[src/rtl/hazard_ctrl.sv]
// Pipeline hazard controller: load-use interlock, branch flush and mul/div start/done sequencing.
// Optional performance counters are compiled in when HAZARD_PERF_CNT_EN is defined.
//
// state   | meaning
// RUN     | normal issue; branch flush, mul/div launch and load-use checks are active
// MD_WAIT | mul/div launched; pipeline is held until md_done
module hazard_ctrl #(
  parameter int REG_ADDR_WIDTH = 5
`ifdef HAZARD_PERF_CNT_EN
  ,
  parameter int CNT_WIDTH = 32
`endif
) (
  input  logic                      clk,
  input  logic                      rst_n,
  input  logic [REG_ADDR_WIDTH-1:0] rs1_addr_id,
  input  logic [REG_ADDR_WIDTH-1:0] rs2_addr_id,
  input  logic                      rs1_used_id,
  input  logic                      rs2_used_id,
  input  logic [REG_ADDR_WIDTH-1:0] rd_addr_ex,
  input  logic                      mem_read_ex,
  input  logic                      branch_taken_ex,
  input  logic                      md_op_ex,
  input  logic                      md_done,
  output logic                      md_start,
  output logic                      md_busy,
  output logic                      stall_pc,
  output logic                      stall_if_id,
  output logic                      stall_id_ex,
  output logic                      flush_if_id,
  output logic                      flush_id_ex,
  output logic                      flush_ex_mem
`ifdef HAZARD_PERF_CNT_EN
  ,
  output logic [CNT_WIDTH-1:0]      load_stall_cnt,
  output logic [CNT_WIDTH-1:0]      flush_cnt,
  output logic [CNT_WIDTH-1:0]      md_stall_cnt
`endif
);

  typedef enum logic {
    RUN     = 1'b0,
    MD_WAIT = 1'b1
  } state_t;

  state_t state_q, state_d;
  logic   load_use_hit;
  logic   load_stall;
  logic   br_flush;

  always_comb begin
    load_use_hit = mem_read_ex && (rd_addr_ex != '0) &&
                   ((rs1_used_id && (rs1_addr_id == rd_addr_ex)) ||
                    (rs2_used_id && (rs2_addr_id == rd_addr_ex)));
  end

  always_ff @(posedge clk or negedge rst_n) begin
    if (!rst_n) state_q <= RUN;
    else        state_q <= state_d;
  end

  always_comb begin
    state_d      = state_q;
    md_start     = 1'b0;
    md_busy      = 1'b0;
    stall_pc     = 1'b0;
    stall_if_id  = 1'b0;
    stall_id_ex  = 1'b0;
    flush_if_id  = 1'b0;
    flush_id_ex  = 1'b0;
    flush_ex_mem = 1'b0;
    load_stall   = 1'b0;
    br_flush     = 1'b0;
    case (state_q)
      RUN: begin
        if (branch_taken_ex) begin
          // The ID instruction is discarded, so any load-use stall would be wasted.
          flush_if_id = 1'b1;
          flush_id_ex = 1'b1;
          br_flush    = 1'b1;
        end else if (md_op_ex) begin
          md_start     = 1'b1;
          md_busy      = 1'b1;
          stall_pc     = 1'b1;
          stall_if_id  = 1'b1;
          stall_id_ex  = 1'b1;
          flush_ex_mem = 1'b1;
          state_d      = MD_WAIT;
        end else if (load_use_hit) begin
          stall_pc    = 1'b1;
          stall_if_id = 1'b1;
          flush_id_ex = 1'b1;
          load_stall  = 1'b1;
        end
      end
      MD_WAIT: begin
        if (md_done) begin
          state_d = RUN;
        end else begin
          md_busy      = 1'b1;
          stall_pc     = 1'b1;
          stall_if_id  = 1'b1;
          stall_id_ex  = 1'b1;
          flush_ex_mem = 1'b1;
        end
      end
      default: state_d = RUN;
    endcase
    // Outputs are forced low during reset without waiting for a clock edge.
    if (!rst_n) begin
      md_start     = 1'b0;
      md_busy      = 1'b0;
      stall_pc     = 1'b0;
      stall_if_id  = 1'b0;
      stall_id_ex  = 1'b0;
      flush_if_id  = 1'b0;
      flush_id_ex  = 1'b0;
      flush_ex_mem = 1'b0;
      load_stall   = 1'b0;
      br_flush     = 1'b0;
    end
  end

`ifdef HAZARD_PERF_CNT_EN
  logic [CNT_WIDTH-1:0] load_stall_cnt_q, load_stall_cnt_d;
  logic [CNT_WIDTH-1:0] flush_cnt_q, flush_cnt_d;
  logic [CNT_WIDTH-1:0] md_stall_cnt_q, md_stall_cnt_d;

  always_comb begin
    load_stall_cnt_d = load_stall_cnt_q + {{(CNT_WIDTH-1){1'b0}}, load_stall};
    flush_cnt_d      = flush_cnt_q + {{(CNT_WIDTH-1){1'b0}}, br_flush};
    md_stall_cnt_d   = md_stall_cnt_q + {{(CNT_WIDTH-1){1'b0}}, md_busy};
  end

  always_ff @(posedge clk or negedge rst_n) begin
    if (!rst_n) begin
      load_stall_cnt_q <= '0;
      flush_cnt_q      <= '0;
      md_stall_cnt_q   <= '0;
    end else begin
      load_stall_cnt_q <= load_stall_cnt_d;
      flush_cnt_q      <= flush_cnt_d;
      md_stall_cnt_q   <= md_stall_cnt_d;
    end
  end

  assign load_stall_cnt = load_stall_cnt_q;
  assign flush_cnt      = flush_cnt_q;
  assign md_stall_cnt   = md_stall_cnt_q;
`endif

endmodule

[config.mk]
export PLATFORM = ihp-sg13g2
export DESIGN_NAME = hazard_ctrl
export DESIGN_NICKNAME = d
export VERILOG_FILES = /design/src/rtl/hazard_ctrl.sv
export SDC_FILE = /design/constraint.sdc
export NUM_CORES = 1
export LEC_CHECK = 0
export ABC_AREA = 1
export BUFFER_PORTS_ARGS = -buffer_cell sg13g2_buf_2
export CORE_AREA = 18 18 81 84
export DETAILED_ROUTE_END_ITERATION = 10
export DIE_AREA = 0 0 99 102
export HOLD_SLACK_MARGIN = 0.06
export PLACE_DENSITY_LB_ADDON = 0.25
export REMOVE_ABC_BUFFERS = 1
export SLEW_MARGIN = 20
export SYNTH_ARGS = -nofsm -noshare
export SYNTH_HDL_FRONTEND = slang
export SYNTH_SLANG_ARGS = --single-unit
[constraint.sdc]
create_clock -name clk -period 0.8 [get_ports clk]
set_input_delay 0.04 -clock clk [delete_from_list [all_inputs] [get_ports clk]]
set_output_delay 0.04 -clock clk [all_outputs]
set_load 0.02 [all_outputs]
==> impl_metrics.csv, run 1 <==
group,metric,value,unit
outcome,outcome,"complete, no violations",
die,core,4010,um2
synth,postSynthAreaPerCell,8.98,um2
global_route,grt_start_max_net_pins,6,
critical_path,critPathKind,"in2out",
global_route,grt_pass1_wl,2620,um
synth,ys_ff_latch,1,
finish,finalNetCount,112,
critical_path,worst_ep_arrival_time,690,ps
sta,relSlewSlack,94.6,%
synth,synth.distinct_cells,14,
hold_path,hp-class,"in2async",
die,die_x,99,um
power_and_ir_drop,ir_drop,2.31,mV
sta,hold_viol,0,
die,die-area,10100,um2
synth,synthCells,59,
die,io_pins,31,
die,num_tap_cells,0,
die,initial_utilization,13.2,%
finish,regMostFlops,"state_q",
drt,vias_per_cell,4.53,
sta,setup_slack,69.8,ps
finish,top_regs,"state_q (1)",
clocking,clk_pin_slew,0,ps
sta,finalCritPeriodShare,91.3,%
sta,fanout_violations,0,
sta,skew,0,ps
power_and_ir_drop,p_per_area,377,nW/um2
critical_path,critPathRequiredTime,760,ps
drt,drt_wl_total,1730,um
sta,rsz0062_at_grt,"no",
global_route,grt_antenna_before_repair,0,
synth,synth_warnings,1,
finish,post_route_cells_drive_above_1_share,41.4,%
place,place.gp.congestion,0.515,
synth,netlist_area,530,um2
power_and_ir_drop,seqPwrFrac,29.8,%
place,io_buffers,30,
sta,finalSetupViolCount,0,
sta,tightest_slew,134,ps
sta,slew_viol_final,0,
drt,drc_errors,0,
critical_path,start_kind,"primary input",
finish,n_fill_cell,328,
global_route,grtUsageTotal,2.30,%
drt,vias,394,
place,dp_hpwl,1620,um
power_and_ir_drop,p_seq,0.0890,mW
place,dpl_cell_area,787,um2
drt,wl_per_cell,19.9,um
drt,first_iter_violations,25,
place,place_ws,68.7,ps
drt,ant_nets,0,
power_and_ir_drop,power_leader,"combinational cells",
critical_path,cp-end-kind,"output port",
power_and_ir_drop,leakage,198,nW
power_and_ir_drop,swShare,39.9,%
synth,yosysSeqAreaShare,9.25,%
global_route,gr-total-overflow,0,
finish,diodes,0,
global_route,grt_pass1_vias,394,
run,maxCapViolations,0,
finish,area_delta_synth_final,50.0,%
finish,largest_reg_flops,1,
die,rows,17,
sta,fmax,1370,MHz
sta,whs,206,ps
power_and_ir_drop,combPwrFrac,70.2,%
clocking,insertion_delay,0,ps
power_and_ir_drop,internal_power,0.180,mW
clocking,hold_buffers,0,
sta,final.min_clock_period,730,ps
critical_path,crit_path_max_fanout,2,
finish,design_area,795,um2
power_and_ir_drop,switchingPower,0.119,mW
die,die_y,102,um
drt,dr.pass1.iters,4,
power_and_ir_drop,comb_power,0.210,mW
worst max-delay path: stages:
cell and delay, ps:
buf_2 70, xor2_1 110, nor2_1 70, nand3_1 110, nand2_2 60, nand3_1 70, nand2_1 50, buf_2 100
final cells by class:
type	count	area, um2	area share (%)
inverters	10	63.5	7.99
multi-input cells	45	403	50.7
flip-flops and latches	1	49.0	6.16
repair buffers	31	279	35.2
what timing repair did:
action	4_1_cts	5_1_grt
resized for setup	0	2
setup endpoints to repair	0	3
setup buffers	0	0
synth_stat cells:
master,instances,area share [%]
nand2b_1,4,6.8
inv_4,1,2.1
inv_2,2,2.7
nand3_1,4,6.8
nor2_1,7,9.6
xor2_1,5,14
buf_1,3,4.1
nand2_2,1,2.1
nor4_1,1,2.1
dfrbpq_1,1,9.2
inv_1,7,7.2
nor2b_1,2,3.4
nor3_1,4,6.8
nand2_1,17,23
power groups by stage:
stage / combinational, mW / clock [mW] / sequential [mW]
floorplan: 0.101 / 0 / 0.0925
CTS: 0.207 / 0 / 0.0890
detailed placement: 0.207 / 0 / 0.0889
global route: 0.232 / 0 / 0.0904
global placement: 0.204 / 0 / 0.0891
path summary, 6_finish.rpt:
path	slack, ps	cells after the start	end	from
max in group asynchronous	570	1	state_q	rst_n
min in group clk	270	4	state_q	md_done
worst max register to register	300	3	state_q	state_q
worst min register to register	370	3	state_q	state_q
worst max-delay path	70	8	stall_if_id	rd_addr_ex[1]
worst min-delay path	210	1	state_q	rst_n
through the flow:
step | std cells | utilization [%] | TNS (ps) | total power [mW]
4_1_cts | 87 | 19.6 | 0 | 0.296
3_3_place_gp | 87 | 19.6 | 0 | 0.293
6_report | 87 | 19.8 | 0 | 0.299
5_1_grt | 87 | 19.8 | 0 | 0.323
2_1_floorplan | 56 | - | -485 | 0.194
3_5_place_dp | 87 | 19.6 | 0 | 0.296
cells by family after synthesis:
kind of cell | count (synthesis) | synth area share [%]
AND/OR/NAND/NOR | 40 | 61.0
buffers and inverters | 13 | 16.1
XOR/XNOR | 5 | 13.7
flip-flops | 1 | 9.25
per-layer routing:
| metal | up-vias | GRT usage, % | wire length, um |
|---|---|---|---|
| Metal1 | 231 | - | - |
| Metal2 | 161 | 6.30 | 1040 |
| Metal3 | 2 | 3.23 | 693 |
| Metal4 | 0 | 0 | 1 |
| Metal5 | - | 0 | 0 |
placed cells by master (no fill, tap or decap):
cell type,Yosys,routed
buf_2,0,30
nand2_1,17,16
inv_1,7,7
nor2_1,7,6
xor2_1,5,5
nor3_1,4,4
nand2b_1,4,4
nand3_1,4,4
inv_2,2,2
nand2_2,1,2
nor2b_1,2,2
inv_4,1,1
nor4_1,1,1
nor2_2,0,1
buf_1,3,1
dfrbpq_1,1,1
Note: power is estimated with default switching activity, not from simulation.
==> inputs of run 2 (changes only) <==
--- a/config.mk
+++ b/config.mk
@@ -15,2 +15,3 @@
 export REMOVE_ABC_BUFFERS = 1
+export SKIP_LAST_GASP = 1
 export SLEW_MARGIN = 20
==> constraint.sdc (replaced) <==
create_clock -name clk -period 0.8 [get_ports clk]
set_input_delay 0.12 -clock clk [delete_from_list [all_inputs] [get_ports clk]]
set_output_delay 0.12 -clock clk [all_outputs]
set_load 0.02 [all_outputs]
==> run 2 against run 1 <==
  * The flow now finishes with violations (setup timing)
  * Largest power group unchanged
  * Largest cell class is now non-clock buffers
  * Setup slack worse by 140 ps
  * Via count is 3.3% higher
  * Critical path depth is 2 higher
  * Cell count is 4.6% higher
  * Global-route usage is 0.16 points higher
==> impl_metrics.csv, run 2 (synthesized netlist as in run 1, its figures left out) <==
group,metric,value,unit
sta,relSlewSlack,94.6,%
global_route,grt_pass1_vias,420,
critical_path,critPathKind,"in2out",
power_and_ir_drop,power_leader,"combinational cells",
place,dp_hpwl,1630,um
power_and_ir_drop,leakage,190,nW
drt,vias,407,
drt,first_iter_violations,23,
clocking,clk_pin_slew,0,ps
die,die-area,10100,um2
die,die_x,99,um
finish,post_route_cells_drive_above_1_share,50.5,%
sta,fanout_violations,0,
die,core,4010,um2
sta,rsz0062_at_grt,"yes",
drt,dr.pass1.iters,4,
power_and_ir_drop,combPwrFrac,75.7,%
finish,layout_common_cells,"buf_2, nand2_1, buf_8",
sta,setup_slack,-73.5,ps
die,num_tap_cells,0,
hold_path,hp-class,"in2async",
finish,top_regs,"state_q (1)",
critical_path,worst_ep_arrival_time,750,ps
sta,fin_setup_tns,-201,ps
finish,regMostFlops,"state_q",
power_and_ir_drop,p_per_area,374,nW/um2
critical_path,critPathRequiredTime,680,ps
clocking,hold_buffers,0,
critical_path,crit_chain,"buf_8 > inv_1 > nand2_1 > nand2_2 > nor2_2 > nand3_1 > nand2_2 > nand3_1 > nand2_1 > buf_2",
drt,ant_nets,0,
die,die_y,102,um
place,dp.cells,91,
power_and_ir_drop,internal_power,0.263,mW
sta,whs,287,ps
die,io_pins,31,
global_route,grt_pass1_wl,2790,um
clocking,insertion_delay,0,ps
sta,hold_viol,0,
sta,fmax,1140,MHz
critical_path,start_kind,"primary input",
finish,final_core_util,26.4,%
outcome,failed_checks,"setup timing",
sta,tightest_slew,136,ps
finish,largest_reg_flops,1,
power_and_ir_drop,seqPwrFrac,24.3,%
critical_path,cp_slowest_stage_delay,100,ps
place,dpl_cell_area,816,um2
finish,fin_cells,91,
power_and_ir_drop,switchingPower,0.134,mW
critical_path,path_delay_family,"simple AND/OR/NAND/NOR gates",
power_and_ir_drop,swShare,33.7,%
clocking,cts_setup_buffers,0,
power_and_ir_drop,p_seq,0.0963,mW
die,rows,17,
sta,slew_viol_final,0,
power_and_ir_drop,comb_power,0.300,mW
place,place.gp.congestion,0.518,
run,maxCapViolations,0,
finish,area_delta_synth_final,100,%
finish,finalNetCount,116,
sta,finalCritPeriodShare,109,%
sta,skew,0,ps
global_route,grt_start_max_net_pins,7,
global_route,grt_antenna_before_repair,0,
drt,vias_per_cell,4.47,
finish,final_common_cell,"buf_2",
place,io_buffers,30,
place,place_ws,-114,ps
critical_path,crit_path_max_fanout,4,
critical_path,path_buf_inv,3,
global_route,grtUsageTotal,2.46,%
sta,final.min_clock_period,873,ps
finish,design_area,1060,um2
power_and_ir_drop,ir_drop,2.75,mV
drt,drc_errors,0,
global_route,gr-total-overflow,0,
sta,finalSetupViolCount,3,
drt,drt_wl_total,1890,um
power_and_ir_drop,power.total,0.397,mW
drt,wl_per_cell,20.7,um
critical_path,crit_slowest_cell,"nand3_1",
critical_path,cp-end-kind,"output port",
die,initial_utilization,13.2,%
finish,diodes,0,
outcome,outcome,"finished, violations left",
[run 2: changes by cell type in the layout (fill, tap and decap cells not counted), moves of 2 or more]
cell,before,now
buf_1,1,4
nand2_1,16,11
buf_16,0,2
nor2_2,1,4
buf_8,0,9
buf_2,30,20
nand2_2,2,7
nor2_1,6,3
[run 2: worst paths after layout]
kind / start / to / slack, ps / cells after the start
setup / recovery: rd_addr_ex[4] / flush_id_ex / -70 / 10
hold / removal: rst_n / state_q / 290 / 1
setup reg to reg: state_q / state_q / 210 / 4
hold reg to reg: state_q / state_q / 470 / 4
max in group asynchronous: rst_n / state_q / 490 / 1
min in group clk: md_done / state_q / 400 / 5
[run 2: layout make-up]
| class | instances | area, um2 |
|---|---|---|
| repair buffers | 35 | 513 |
| flip-flops and latches | 1 | 49.0 |
| fillers | 306 | 2950 |
| multi-input cells | 45 | 432 |
| inverters | 10 | 65.3 |
[run 2: power by group through the flow]
stage	Clock (mW)	Combinational, mW	Sequential [mW]
floorplan	0	0.101	0.0925
global placement	0	0.204	0.0953
detailed placement	0	0.205	0.0955
CTS	0	0.242	0.0957
global route	0	0.322	0.0974
[run 2: what timing repair did]
item	in CTS	in global routing
resized for setup	14	11
pin swaps	5	4
hold endpoints to repair	0	0
endpoints found under the setup margin	6	6
gates cloned	0	0
[run 2: metal layers]
metal | wire [um] | GRT usage [%] | vias to the layer above
Metal5 | 0 | 0 | -
Metal2 | 1130 | 6.49 | 165
Metal3 | 745 | 3.64 | 2
Metal1 | - | - | 240
Metal4 | 10 | 0 | 0
==> inputs of run 3 (changes only) <==
Settings changed: CORE_AREA 18 18 81 84 to 20 20 83 86, DIE_AREA 0 0 99 102 to 0 0 103 106.
==> run 3 against run 2 <==
  * The flow still finishes with violations (setup timing)
  * Via count fell by 5.4%
  * Sequential cell count did not move
  * First-iteration DRC count fell by 43%
  * Sequential share of layout area fell by 0.085 points
  * Setup slack improved by 18 ps
  * Power rose by 0.37%
  * Combinational power barely moved
  * Fmax rose by 2.1%
  * Wire length fell by 3.3%
  * Largest power group unchanged
  * Highest routed layer is now Metal3
==> impl_metrics.csv, run 3 (synthesized netlist as in run 1, its figures left out) <==
group,metric,value,unit
critical_path,cp-end-kind,"output port",
power_and_ir_drop,power.total,0.398,mW
outcome,failed_checks,"setup timing",
finish,layout_common_cells,"buf_2, nand2_1, buf_8",
critical_path,path_buf_inv,2,
critical_path,critical_path.endpoint,"stall_pc",
global_route,grtUsagemetal3,3.46,%
sta,setup_slack,-55.7,ps
place,io_buffers,30,
global_route,grt_use_metal4,0,%
sta,slew_viol_final,0,
finish,fin_cells,91,
finish,design_area,1080,um2
run,maxCapViolations,0,
sta,finalSetupViolCount,3,
critical_path,crit_path_max_fanout,2,
critical_path,critPathRequiredTime,680,ps
die,io_pins,31,
critical_path,crit_slowest_cell,"buf_2",
power_and_ir_drop,p_per_area,369,nW/um2
global_route,gr-total-overflow,0,
power_and_ir_drop,power_leader,"combinational cells",
critical_path,cp-startpoint,"rd_addr_ex[1]",
finish,top_regs,"state_q (1)",
power_and_ir_drop,seqPwrFrac,23.9,%
global_route,busiest_layer,"Metal2",
clocking,clk_pin_slew,0,ps
place,dpl_cell_area,816,um2
finish,largest_reg_flops,1,
place,place.gp.congestion,0.510,
power_and_ir_drop,leakage,176,nW
place,dp_hpwl,1660,um
finish,final_common_cell,"buf_2",
clocking,cts_setup_buffers,0,
critical_path,cp_slowest_stage_delay,110,ps
global_route,grt_pass1_wl,2630,um
global_route,grtUsageTotal,2.19,%
critical_path,r2r_end,"state_q",
critical_path,worst_ep_arrival_time,740,ps
drt,drt-metal2-wl,1060,um
global_route,grt_start_max_net_pins,7,
power_and_ir_drop,swShare,32.8,%
power_and_ir_drop,comb_power,0.303,mW
finish,regMostFlops,"state_q",
power_and_ir_drop,p_seq,0.0952,mW
place,dp.cells,91,
finish,diodes,0,
critical_path,r2r_setup_slack,220,ps
sta,relSlewSlack,94.1,%
clocking,insertion_delay,0,ps
finish,final_core_util,28.6,%
finish,finalNetCount,116,
sta,finalCritPeriodShare,107,%
global_route,grtUsagemetal2,5.61,%
drt,wl_metal3,759,um
finish,post_route_cells_drive_above_1_share,49.5,%
die,die-area,10900,um2
power_and_ir_drop,switchingPower,0.131,mW
sta,final.min_clock_period,856,ps
global_route,grt_pass1_vias,435,
clocking,hold_buffers,0,
drt,first_iter_violations,13,
sta,hold_viol,0,
sta,tightest_slew,148,ps
drt,vias,385,
critical_path,path_depth,8,
power_and_ir_drop,internal_power,0.267,mW
drt,ant_nets,0,
drt,dr.pass1.iters,2,
hold_path,hp-class,"in2async",
power_and_ir_drop,ir_drop,3.93,mV
drt,routed-wl-metal4,0,um
finish,area_delta_synth_final,104,%
critical_path,path_delay_family,"simple AND/OR/NAND/NOR gates",
sta,fanout_violations,0,
drt,vias_per_cell,4.23,
drt,wl_per_cell,20.0,um
global_route,grt_antenna_before_repair,0,
critical_path,r2r_cells,4,
power_and_ir_drop,combPwrFrac,76.0,%
outcome,outcome,"finished, violations left",
drt,drt_wl_total,1820,um
critical_path,crit_chain,"buf_16 > xor2_1 > nor2_2 > nand3_1 > nand2_1 > nand3_1 > nand2_1 > buf_2",
sta,rsz0062_at_grt,"yes",
critical_path,start_kind,"primary input",
sta,skew,0,ps
die,die_y,106,um
die,num_tap_cells,0,
die,rows,16,
die,core,3770,um2
die,initial_utilization,14.0,%
drt,drc_errors,0,
die,die_x,103,um
critical_path,critPathKind,"in2out",
critical_path,r2r-start,"state_q",
sta,fmax,1170,MHz
[run 3: worst min-delay path by stage]
stage / end / startpoint / cells past startpoint
after global routing: state_q / rst_n / 1
after global placement: state_q / rst_n / 1
after CTS: state_q / rst_n / 1
final: state_q / rst_n / 1
after detailed placement: state_q / rst_n / 1
after floorplan: state_q / rst_n / 0
[run 3: power groups by stage]
stage	Combinational, mW	Sequential [mW]	Clock (mW)
after CTS	0.279	0.0947	0
after floorplan	0.101	0.0925	0
after global placement	0.206	0.0947	0
after global routing	0.326	0.0961	0
after detailed placement	0.206	0.0946	0
[run 3: layout make-up]
type,count,area (um2)
fill,280,2690
inverter,10,70.8
multi-input combinational,45,425
sequential,1,49.0
timing repair buffer,35,535
[run 3: stage by stage]
stage / TNS (ps) / setup slack [ps] / hold WS, ps
after detailed placement: -312 / -110 / 291
final: -137 / -55.7 / 289
after global routing: -434 / -156 / 295
after global placement: -327 / -107 / 287
after CTS: -183 / -67.0 / 291
after floorplan: -829 / -323 / 217
[run 3: repair_timing]
action	in CTS	in global routing
resized for setup	16	10
endpoints found under the setup margin	6	6
pin swaps	7	6
[run 3: routing by layer]
metal	share of wire [%]	vias up
Metal1	-	241
Metal2	58	144
Metal3	42	0
Metal4	0	0
Metal5	0	-
[run 3: worst reg2reg max path, delay by kind of cell (launching register included)]
family | cells | stage delay (ps)
and+or+nand+nor | 2 | 160
DFF | 1 | 210
buffers and inverters | 2 | 100
